File: src/rtl/aes_job_arbiter.sv
`default_nettype none
// ============================================================================
// Module      : aes_job_arbiter
// Description : Round-robin arbiter that shares one AES encrypt core and one
//               AES decrypt core among NREQ requesters. Each granted job is
//               loaded into the selected core and watched by a watchdog. The
//               result, or an error on timeout, is returned on a single
//               response channel that is tagged with the requester ID.
// Revision    : 1.0 - initial release
// ============================================================================
module aes_job_arbiter #(
  parameter int Nk      = 4,
  parameter int NREQ    = 4,
  parameter int IDW     = $clog2(NREQ),
  parameter int TIMEOUT = 64
) (
  input  logic                    clk,
  input  logic                    rst_n,
  input  logic [NREQ-1:0]         req_valid,
  output logic [NREQ-1:0]         req_ready,
  input  logic [NREQ-1:0]         req_mode,
  input  logic [128*NREQ-1:0]     req_data,
  input  logic [32*Nk*NREQ-1:0]   req_key,
  output logic                    resp_valid,
  input  logic                    resp_ready,
  output logic [IDW-1:0]          resp_id,
  output logic [127:0]            resp_data,
  output logic                    resp_err,
  output logic                    busy,
  output logic                    enc_load,
  output logic                    dec_load,
  output logic [127:0]            enc_pt,
  output logic [127:0]            dec_ct,
  output logic [32*Nk-1:0]        enc_key,
  output logic [32*Nk-1:0]        dec_key,
  input  logic [127:0]            enc_ct,
  input  logic [127:0]            dec_pt,
  input  logic                    enc_valid,
  input  logic                    dec_valid
);

  localparam int             KW       = 32 * Nk;
  localparam int             CW       = $clog2(TIMEOUT);
  localparam logic [CW-1:0]  CNT_LAST = CW'(TIMEOUT - 1);
  localparam logic [IDW-1:0] ID_LAST  = IDW'(NREQ - 1);

  typedef enum logic [1:0] {
    S_IDLE = 2'd0,
    S_LOAD = 2'd1,
    S_WAIT = 2'd2,
    S_RESP = 2'd3
  } state_t;

  state_t           state_q,    state_d;
  logic [IDW-1:0]   rr_q,       rr_d;
  logic [127:0]     job_data_q, job_data_d;
  logic [KW-1:0]    job_key_q,  job_key_d;
  logic             job_mode_q, job_mode_d;
  logic [IDW-1:0]   job_id_q,   job_id_d;
  logic [CW-1:0]    cnt_q,      cnt_d;
  logic [127:0]     rdata_q,    rdata_d;
  logic             rerr_q,     rerr_d;

  logic [IDW-1:0]   cand;
  logic [IDW-1:0]   gnt_id;
  logic             gnt_vld;
  logic             core_vld;
  logic [127:0]     core_res;

  // Round-robin search: scanning offsets from the top down lets the smallest
  // offset from rr_q overwrite the others, so no early exit is needed.
  always_comb begin
    gnt_vld = 1'b0;
    gnt_id  = '0;
    cand    = '0;
    for (int k = NREQ - 1; k >= 0; k--) begin
      cand = IDW'((int'(rr_q) + k) % NREQ);
      if (req_valid[cand]) begin
        gnt_vld = 1'b1;
        gnt_id  = cand;
      end
    end
  end

  // Only the core that owns the current job is observed.
  always_comb begin
    core_vld = job_mode_q ? dec_valid : enc_valid;
    core_res = job_mode_q ? dec_pt    : enc_ct;
  end

  // Next-state, job capture, watchdog and handshake outputs.
  always_comb begin
    state_d    = state_q;
    rr_d       = rr_q;
    job_data_d = job_data_q;
    job_key_d  = job_key_q;
    job_mode_d = job_mode_q;
    job_id_d   = job_id_q;
    cnt_d      = cnt_q;
    rdata_d    = rdata_q;
    rerr_d     = rerr_q;
    req_ready  = '0;
    enc_load   = 1'b0;
    dec_load   = 1'b0;

    case (state_q)
      S_IDLE: begin
        if (gnt_vld) begin
          req_ready[gnt_id] = 1'b1;
          job_data_d        = req_data[128*gnt_id +: 128];
          job_key_d         = req_key[KW*gnt_id +: KW];
          job_mode_d        = req_mode[gnt_id];
          job_id_d          = gnt_id;
          state_d           = S_LOAD;
        end
      end
      S_LOAD: begin
        enc_load = ~job_mode_q;
        dec_load = job_mode_q;
        cnt_d    = '0;
        state_d  = S_WAIT;
      end
      S_WAIT: begin
        // A result arriving on the last watchdog cycle still takes priority.
        if (core_vld) begin
          rdata_d = core_res;
          rerr_d  = 1'b0;
          state_d = S_RESP;
        end else if (cnt_q == CNT_LAST) begin
          rdata_d = '0;
          rerr_d  = 1'b1;
          state_d = S_RESP;
        end else begin
          cnt_d = cnt_q + 1'b1;
        end
      end
      S_RESP: begin
        if (resp_ready) begin
          rr_d    = (job_id_q == ID_LAST) ? '0 : job_id_q + 1'b1;
          state_d = S_IDLE;
        end
      end
      default: state_d = S_IDLE;
    endcase
  end

  // State and job registers; reset drops any in-flight job.
  always_ff @(posedge clk or negedge rst_n) begin
    if (!rst_n) begin
      state_q    <= S_IDLE;
      rr_q       <= '0;
      job_data_q <= '0;
      job_key_q  <= '0;
      job_mode_q <= 1'b0;
      job_id_q   <= '0;
      cnt_q      <= '0;
      rdata_q    <= '0;
      rerr_q     <= 1'b0;
    end else begin
      state_q    <= state_d;
      rr_q       <= rr_d;
      job_data_q <= job_data_d;
      job_key_q  <= job_key_d;
      job_mode_q <= job_mode_d;
      job_id_q   <= job_id_d;
      cnt_q      <= cnt_d;
      rdata_q    <= rdata_d;
      rerr_q     <= rerr_d;
    end
  end

  assign busy       = (state_q != S_IDLE);
  assign resp_valid = (state_q == S_RESP);
  assign resp_id    = job_id_q;
  assign resp_data  = rdata_q;
  assign resp_err   = rerr_q;
  assign enc_pt     = job_data_q;
  assign dec_ct     = job_data_q;
  assign enc_key    = job_key_q;
  assign dec_key    = job_key_q;

endmodule
`default_nettype wire

File: config.mk
export PLATFORM = asap7
export DESIGN_NAME = aes_job_arbiter
export DESIGN_NICKNAME = d
export VERILOG_FILES = /design/src/rtl/aes_job_arbiter.sv
export SDC_FILE = /design/constraint.sdc
export NUM_CORES = 1
export LEC_CHECK = 0
export BUFFER_PORTS_ARGS = -buffer_cell BUFx2_ASAP7_75t_R
export CORE_AREA = 1 1 65.5 65.7
export CORNER = WC
export DETAILED_ROUTE_END_ITERATION = 8
export DIE_AREA = 0 0 66.5 66.7
export PLACE_DENSITY = 0.35
export SETUP_SLACK_MARGIN = 40.0
export SLEW_MARGIN = 20
export SYNTH_ARGS = -nofsm -noshare
export SYNTH_HDL_FRONTEND = slang
export SYNTH_SLANG_ARGS = --single-unit
File: constraint.sdc
# times in ps, capacitances in fF
create_clock -name clk -period 676 [get_ports clk]
set_input_delay 33.8 -clock clk [delete_from_list [all_inputs] [get_ports clk]]
set_output_delay 33.8 -clock clk [all_outputs]
set_load 2 [all_outputs]
==> results.toml, run 1 <==
[status]
status = "completed"

[grt]
grt_max_degree = 93
grt_pass1_vias = 51820
grt_pass1_wl_mm = 46.33
grt_remaining_overflow = 0
groute.usage.overall = 0.09277

[timing]
slew_headroom = 0.1913
whs_ps = 6.029
skew_ps = 25.50
maxSlewViolCount = 0
worst_slew_pin_slew_ps = 258.8
rsz0062_at_grt = "yes"
period_needed_ps = 622.5
fin_tns_setup_ps = 0
period_share = 0.9209
fmax_mhz = 1606
setup_violations = 0
finalHoldViolCount = 0

[setup_path]
crit_slowest_cell = "OA211x2"
timing.rr.start = "rr_q[1]"
setup.worst_path.end_class = "flip-flop"
worst-setup-path-type = "flip-flop to flip-flop"
crit_path_start = "rr_q[1]"
cp_data_required_time_ps = 798
path_buf_inv = 4
path_delay_family = "compound AO/OA/AOI/OAI gates"
cp_cell_sequence = "BUFx2, OAI21x1, AO221x2, BUFx6f, BUFx10, OA211x2, OR4x1, OA211x2, BUFx2"
max_stage_delay_ps = 113
critPathArrivalTime_ps = 744
start_kind = "flip-flop"
worst-path-max-fanout = 71

[worst_hold_path]
holdCritPathClass = "input port to flip-flop"
min_from = "enc_ct[23]"

[logic_synthesis]
syn_area_sq_um = 490.8
ys_seq_area_frac = 0.3074
synth_seq_cells = 398
synth-simple-area-share = 0.1294
syn_inst = 4021
synth_compound_area_frac = 0.3657
synth_comb_area_leader = "compound AO/OA/AOI/OAI gates"
synth.distinct_cells = 33
synth_xor_area_frac = 0.0003267
syn_area_per_cell_sq_um = 0.1221
synth-warning-count = 1
synthAdderAreaFrac = 0

[clocking]
clockBufferDepth = 3
htreeDepth = 1
numCtsBuffers = 31
clk_latency_ps = 146
clockRootBuffer = "BUFx16f"
cts_tree = "built"
cts_sinks = 398
clk_pin_slew_worst_paths_ps = 24

[finish]
fin_cells = 8015
antenna_cells = 0
regArea_sq_um = 150.9
drive_above_1_share = 0.6894
syn2layout_area_growth_pct = 52.99
fillers = 18360
multi_input_area_sq_um = 243.2
nets = 8568

[pwr]
peakVddDrop_v = 0.002636
leakage_uw = 8.066
p_sw_uw = 2425
internal_power_uw = 3176
power.density_nw_per_um2 = 7470
swShare = 0.4323
finalPower_uw = 5609
clkPwrFrac = 0.115
power_frac_comb = 0.673
pwr-share-seq = 0.212

[drt]
drc = 0
antenna_left = 0
drt_iter0_markers = 1393
wl_per_cell_um = 4.567
drt-vias-per-instance = 7.538
dr.pass1.iters = 5
vias = 60420
drt-total-wl_mm = 36.60

[place]
dp_hpwl_mm = 30.15
port_buffers = 1943
routabilityCongestion = 0.6347
dp_cells = 6323

[floorplanning]
die_h_um = 66.70
start_util = 0.1181
design.die.area_sq_um = 4436
core_area_sq_um = 4157
ios = 1944
num_rows = 239
fp.dieW_um = 66.50

[run]
maxCapViolations = 0
==> metrics by stage <==
step | setup slack, ps | instance area [sq um] | util
final | 53.47 | 750.9 | 0.1806
after global routing | 39.59 | 750.9 | 0.1806
after CTS | 34.72 | 723.7 | 0.1741
after detailed placement | 76.70 | 612.9 | 0.1474
after global placement | 75.86 | 612.6 | 0.1474
after floorplan | 173.2 | 508.2 | -
==> what timing repair did <==
item,in CTS,in global routing
setup buffers,9,2
hold buffers,1280,339
pin swaps,1,2
resized for setup,14,5
endpoints found under the hold margin,584,206
setup endpoints to repair,22,27
==> metal layers <==
layer,global-route usage,vias to the layer above,wire (um)
M2,0.1913,33910,13100
M1,-,20090,-
M3,0.1678,5065,15580
M4,0.05957,1329,5259
M7,0,-,0
M5,0.04055,18,2661
M6,0.0008830,6,9
==> cell usage in the layout, fill, tap and decap left out, drive strengths merged, types with 3 or more instances in the layout <==
cell type	count
AND2	134
AND3	6
AO21	265
AO221	3
AOI21	131
BUF	3835
DFFASRHQN	398
INV	414
NAND2	265
NOR2	4
OA21	6
OA211	1028
OAI22	129
OR3	5
OR4	258
TIEHI	398
==> Yosys cell counts <==
library cell,number,area share
OA221x2,1,0.00048
INVx2,1,0.00012
AND4x1,2,0.00042
DFFASRHQNx1,398,0.31
BUFx6f,2,0.00059
OAI21x1,2,0.00048
OR3x1,4,0.00071
AND3x1,6,0.0011
TIEHIx1,1,0.000089
AOI221x1,2,0.00083
NOR2x1,4,0.00071
BUFx2,684,0.10
NAND2x1,263,0.047
AOI21x1,131,0.031
AND2x2,134,0.024
AO221x1,3,0.00089
NAND3x2,1,0.00059
BUFx4f,2,0.00048
OAI22x1,129,0.038
NOR3x1,1,0.00033
BUFx3,260,0.046
OA211x2,1028,0.24
XOR2x2,1,0.00033
AO21x1,265,0.047
AO22x1,2,0.00053
AO32x1,1,0.00024
OA21x2,6,0.0012
OR3x2,1,0.00021
OR4x1,258,0.054
NAND2x2,2,0.00059
BUFx12f,23,0.012
OR2x2,2,0.00036
INVx1,401,0.036
==> cell families after synthesis <==
logic type	Yosys count
compound gates	1570
buf+inv	1373
simple gates	678
flops	398
xor+xnor	1
other cells	1
==> power groups by stage <==
stage	Sequential, uW	Clock, uW	Combinational, uW
floorplan	1130	0	2630
global placement	1200	0	3250
detailed placement	1190	0	3250
CTS	1190	671	3720
global route	1200	683	3940
finish	1190	646	3770
==> final timing paths <==
check / endpoint / slack [ps] / cells after the start
min in group asynchronous: dec_key[122] / 28 / 4
worst min-delay path: resp_data[23] / 6 / 6
max in group asynchronous: dec_key[63] / 311 / 7
worst max register to register: dec_key[94] / 53 / 9
worst min register to register: resp_data[121] / 81 / 1
worst max-delay path: dec_key[94] / 53 / 9
==> flip-flops by register name (all words and copies together), names as in the netlist <==
| register | flops |
|---|---|
| dec_ct | 128 |
| rr_q | 2 |
| dec_key | 128 |
| cnt_q | 6 |
| resp_id | 2 |
| resp_err | 1 |
| job_mode_q | 1 |
| state_q | 2 |
| resp_data | 128 |
==> area by class of cell <==
cell class / count / area share
repair buffers: 3795 / 0.3789
tie cells: 398 / 0.02318
clock buffers: 40 / 0.01940
inverters: 402 / 0.02351
multi-input cells: 2249 / 0.3239
well taps: 719 / 0.02792
flip-flops and latches: 398 / 0.2009
clock inverters: 14 / 0.002252
==> worst min-delay path: cells and delay by family <==
kind	cells	cell delay, ps
AND/OR/NAND/NOR	1	28
AO/OA/AOI/OAI	2	28
buffers and inverters	3	83
Power figures use the tool's default switching activity.
==> run 2: changes to the inputs <==
==> constraint.sdc (replaced) <==
# times in ps, capacitances in fF
create_clock -name clk -period 676 [get_ports clk]
set_input_delay 67.6 -clock clk [delete_from_list [all_inputs] [get_ports clk]]
set_output_delay 67.6 -clock clk [all_outputs]
set_load 2 [all_outputs]
==> run 2 against run 1 <==
  * Utilization decreased by 1.8 points
  * Non-clock buffer count shrank 1021
  * Critical path type unchanged
  * Combinational power decreased by 10%
  * First-iteration DRC count decreased by 4.2%
==> results.toml, run 2 (synthesis gave the netlist of run 1 again) <==
[drt]
drt_iter0_markers = 1335
vias = 55570
drt-vias-per-instance = 7.936
drc = 0
drt-total-wl_mm = 36.26
wirelength_m2_mm = 12.94
dr_wl_m4_mm = 5.538
dr.pass1.iters = 4
antenna_left = 0
wl_per_cell_um = 5.178
wl_m3_mm = 15.08

[run]
maxCapViolations = 0

[grt]
grt_pass1_wl_mm = 45.56
groute.usage.overall = 0.09248
grt_remaining_overflow = 0
grt_pass1_vias = 48730
grt_max_degree = 94

[pwr]
pwr-share-seq = 0.225
power.density_nw_per_um2 = 7822
power_frac_comb = 0.638
p_sw_uw = 2349
peakVddDrop_v = 0.002921
leakage_uw = 7.101
swShare = 0.4429
finalPower_uw = 5303
internal_power_uw = 2947
clkPwrFrac = 0.138

[timing]
setup_ws_ps = 47.54
setup_violations = 0
worst_slew_pin_slew_ps = 220.3
slew_headroom = 0.3115
rsz0062_at_grt = "yes"
fin_tns_setup_ps = 0
fmax_mhz = 1591
maxSlewViolCount = 0
period_share = 0.9297
period_needed_ps = 628.5
skew_ps = 13.63
finalHoldViolCount = 0

[worst_hold_path]
min_path_cells = 3
whs_endpoint = "dec_key[60]"
min_from = "req_key[444]"
holdCritPathClass = "input port to flip-flop"

[finish]
fillers = 17830
final_common_cell = "BUFx2"
postLayoutCellArea_sq_um = 677.9
layout_common_cells = "2,669 x BUFx2, 1,028 x OA211x2, 400 x INVx1"
utilization = 0.1631
antenna_cells = 0
multi_input_area_sq_um = 243.2
regArea_sq_um = 150.9
syn2layout_area_growth_pct = 38.11
drive_above_1_share = 0.6392
nets = 7550

[setup_path]
reg2reg_depth = 8
r2r_end = "dec_ct[89]"
start_kind = "flip-flop"
worst-path-max-fanout = 33
worst-setup-path-type = "flip-flop to flip-flop"
timing.rr.start = "rr_q[1]"
critPathArrivalTime_ps = 744
r2r_setup_slack_ps = 48
cp_data_required_time_ps = 792
setup.worst_path.end_class = "flip-flop"

[floorplanning]
design.die.area_sq_um = 4436
start_util = 0.1181
die_h_um = 66.70
ios = 1944
fp.dieW_um = 66.50
core_area_sq_um = 4157
num_rows = 239

[clocking]
clockRootBuffer = "BUFx16f"
clk_pin_slew_worst_paths_ps = 20
cts_tree = "built"
numCtsBuffers = 34
cts_sinks = 398
htreeDepth = 2
clk_latency_ps = 132
clockBufferDepth = 3

[place]
post-place-ws_ps = 42.78
dpl-instance-area_sq_um = 611.8
port_buffers = 1943
routabilityCongestion = 0.6330
dp_hpwl_mm = 30.12

[status]
status = "completed"
==> run 2: cell types whose count changed in the layout (fill, tap and decap cells not counted), moves of 3 or more <==
| cell | previous run | this run |
|---|---|---|
| BUFx24 | 28 | 34 |
| BUFx5 | 18 | 25 |
| BUFx6f | 55 | 35 |
| INVx4 | 7 | 1 |
| BUFx2 | 3672 | 2669 |
| BUFx4 | 0 | 3 |
| BUFx3 | 39 | 33 |
| BUFx16f | 8 | 2 |
| BUFx10 | 6 | 10 |
==> run 2: power groups by stage <==
| stage | Clock (uW) | Combinational [uW] | Sequential (uW) |
|---|---|---|---|
| after global placement | 0 | 3230 | 1200 |
| after CTS | 742 | 3390 | 1190 |
| after detailed placement | 0 | 3230 | 1200 |
| after global routing | 763 | 3530 | 1210 |
| after floorplan | 0 | 2630 | 1130 |
| final | 730 | 3380 | 1190 |
==> run 2: area by class of cell <==
type,instances,area share
tie cells,398,0.02568
multi-input cells,2249,0.3588
clock inverters,14,0.003334
inverters,402,0.02602
repair buffers,2774,0.3074
flip-flops and latches,398,0.2226
well taps,719,0.03093
clock buffers,48,0.02523
==> run 2: worst max path at each step <==
| stage | startpoint | cells after the start | endpoint | slack [ps] |
|---|---|---|---|---|
| detailed placement | rr_q[1] | 8 | dec_key[55] | 43 |
| global route | rr_q[1] | 8 | dec_ct[95] | 38 |
| global placement | rr_q[1] | 8 | dec_key[55] | 45 |
| finish | rr_q[1] | 8 | dec_ct[89] | 48 |
| floorplan | rr_q[1] | 8 | req_ready[1] | 164 |
| CTS | rr_q[1] | 8 | req_ready[1] | 41 |
==> run 2: worst max-delay path, stage by stage (launching register included) <==
cell	delay (ps)
DFFASRHQNx1	94
BUFx2	47
OAI21x1	19
AO221x2	64
BUFx6f	45
BUFx2	99
OA211x2	92
OR4x1	59
OA211x2	56
==> run 2: through the flow <==
stage | hold slack (ps) | cells
after floorplan | 39.35 | 4418
after global placement | 82.37 | 6316
after detailed placement | 82.80 | 6318
after CTS | 0.1514 | 6987
after global routing | 0.2540 | 7002
final | 11.68 | 7002
==> run 2: layer usage <==
metal | up-vias | part of all wire | global-route usage
M1 | 18060 | - | -
M2 | 31450 | 0.36 | 0.1895
M3 | 4704 | 0.42 | 0.1639
M4 | 1294 | 0.15 | 0.06503
M5 | 48 | 0.072 | 0.04013
M6 | 12 | 0.0018 | 0.001490
M7 | - | 0.000055 | 0
==> run 2: timing repair <==
action | in CTS | in global routing
gates cloned | 3 | 1
endpoints found under the hold margin | 318 | 7
hold buffers | 594 | 7
gates resized for setup | 8 | 17
pin swaps | 1 | 11
endpoints found under the setup margin | 31 | 78
setup buffers | 10 | 5
==> run 3: changes to the inputs <==
--- a/config.mk
+++ b/config.mk
@@ -6,10 +6,11 @@
 export NUM_CORES = 1
 export LEC_CHECK = 0
 export BUFFER_PORTS_ARGS = -buffer_cell BUFx2_ASAP7_75t_R
-export CORE_AREA = 1 1 65.5 65.7
+export CORE_AREA = 1.2 1.2 65.7 65.9
 export CORNER = WC
 export DETAILED_ROUTE_END_ITERATION = 8
-export DIE_AREA = 0 0 66.5 66.7
+export DIE_AREA = 0 0 66.9 67.1
+export MAX_ROUTING_LAYER = M5
 export PLACE_DENSITY = 0.35
 export SETUP_SLACK_MARGIN = 40.0
 export SLEW_MARGIN = 20
==> run 3 against run 2 <==
  * Global-route usage rose by 2.3 points
  * Total power rose by 3.3%
  * First-iteration DRC count fell by 2.0%
  * Flip-flop and latch count did not move
  * Hold slack improved by 1.6 ps
  * Largest cell class is now buffers
  * Critical endpoint is now dec_key[77]
  * Critical path type unchanged
==> results.toml, run 3 (synthesis gave the netlist of run 1 again) <==
[status]
status = "completed"

[floorplanning]
start_util = 0.1181
num_rows = 239
core_area_sq_um = 4157
die_h_um = 67.10
design.die.area_sq_um = 4489
fp.dieW_um = 66.90
ios = 1944

[clocking]
htreeDepth = 1
clockBufferDepth = 3
cts_sinks = 398
numCtsBuffers = 30
cts_tree = "built"
clk_latency_ps = 149
clk_pin_slew_worst_paths_ps = 22
clockRootBuffer = "BUFx16f"

[drt]
dr.pass1.iters = 7
vias = 57890
drt-vias-per-instance = 7.647
antenna_left = 0
drc = 0
drt-total-wl_mm = 35.57
wl_per_cell_um = 4.699
drt_iter0_markers = 1308

[place]
dp_hpwl_mm = 29.45
port_buffers = 1943
routabilityCongestion = 0.6920
dpl-instance-area_sq_um = 612.9

[pwr]
power.density_nw_per_um2 = 7629
peakVddDrop_v = 0.002860
pwr-share-seq = 0.217
clkPwrFrac = 0.117
internal_power_uw = 3077
power_frac_comb = 0.666
p_sw_uw = 2392
swShare = 0.4368
leakage_uw = 7.631

[setup_path]
setup.worst_path.end_class = "flip-flop"
cp_data_required_time_ps = 807
critPathArrivalTime_ps = 753
start_kind = "flip-flop"
worst-path-max-fanout = 25
worst-setup-path-type = "flip-flop to flip-flop"

[grt]
grt_pass1_wl_mm = 45.20
grt_max_degree = 85
grt_remaining_overflow = 0
grt_pass1_vias = 51050
groute.usage.overall = 0.1156

[finish]
drive_above_1_share = 0.6692
syn2layout_area_growth_pct = 46.26
nets = 8120
antenna_cells = 0
layout_common_cells = "3,229 x BUFx2, 1,028 x OA211x2, 400 x INVx1"
final_common_cell = "BUFx2"
postLayoutCellArea_sq_um = 717.9

[timing]
worst_slew_pin_slew_ps = 235.5
rsz0062_at_grt = "yes"
period_share = 0.9201
finalHoldViolCount = 0
fin_tns_setup_ps = 0
fmax_mhz = 1608
setup_violations = 0
maxSlewViolCount = 0
period_needed_ps = 622.0
skew_ps = 34.70
slew_headroom = 0.2642

[run]
maxCapViolations = 0

[worst_hold_path]
holdCritPathClass = "input port to flip-flop"
## run 3: cell types whose count changed in the layout (fill, tap and decap cells not counted), sizes merged
cell	delta
CKINVDC	-2
BUF	+563
INV	+7
## run 3: worst paths after layout
kind                       slack (ps)  cells after the start       endpoint     startpoint
min in group asynchronous          67                      4    dec_key[55]          rst_n
hold reg to reg                    83                      1  resp_data[74]  resp_data[74]
max in group asynchronous         457                      5    dec_key[38]          rst_n
hold / removal                     13                      4  resp_data[88]     enc_ct[88]
setup / recovery                   54                      9    dec_key[77]        rr_q[1]
setup reg to reg                   54                      9    dec_key[77]        rr_q[1]
## run 3: metal layers
| layer | vias up | routed length (um) | GRT usage |
|---|---|---|---|
| M7 | - | 0 | - |
| M1 | 19200 | - | - |
| M5 | 0 | 2084 | 0.02733 |
| M2 | 32710 | 13100 | 0.1907 |
| M3 | 4756 | 15620 | 0.1681 |
| M6 | 0 | 0 | - |
| M4 | 1218 | 4769 | 0.05092 |
## run 3: area by class of cell
class                      instances  area (sq um)
tap                              719         20.97
tie                              398         17.41
clock buffer                      37         13.85
timing repair buffer            3348         251.6
clock inverter                    19         2.333
fill                           18120          3439
multi-input combinational       2249         243.2
sequential                       398         150.9
inverter                         402         17.64
## run 3: stage by stage
step	util	std cells	total power [uW]	setup slack (ps)	hold WS (ps)
6_report	0.1727	7570	5477	54.01	13.23
3_3_place_gp	0.1474	6328	4431	60.66	82.19
4_1_cts	0.1719	7551	5482	35.82	0.1037
2_1_floorplan	-	4418	3754	164.2	39.35
3_5_place_dp	0.1474	6328	4422	66.58	82.45
5_1_grt	0.1727	7570	5687	35.38	0.6716
## run 3: timing repair
item	4_1_cts	5_1_grt
hold buffers	1157	11
setup buffers	9	0
pin swaps	2	0
setup endpoints to repair	4	105
gates resized for setup	6	28
endpoints found under the hold margin	440	11
cloned	1	5
## run 3: worst max-delay path: stages, from the launching register on
cell,delay (ps)
DFFASRHQNx1,106
BUFx3,42
OAI21x1,16
AO221x2,62
BUFx6f,38
BUFx2,82
OA211x2,74
OR4x1,63
OA211x2,58
BUFx2,30
## run 3: power by group through the flow
stage / Combinational [uW] / Clock (uW) / Sequential, uW
after global routing: 3810 / 671 / 1210
after floorplan: 2630 / 0 / 1130
final: 3650 / 639 / 1190
after detailed placement: 3230 / 0 / 1200
after global placement: 3230 / 0 / 1200
after CTS: 3640 / 656 / 1190
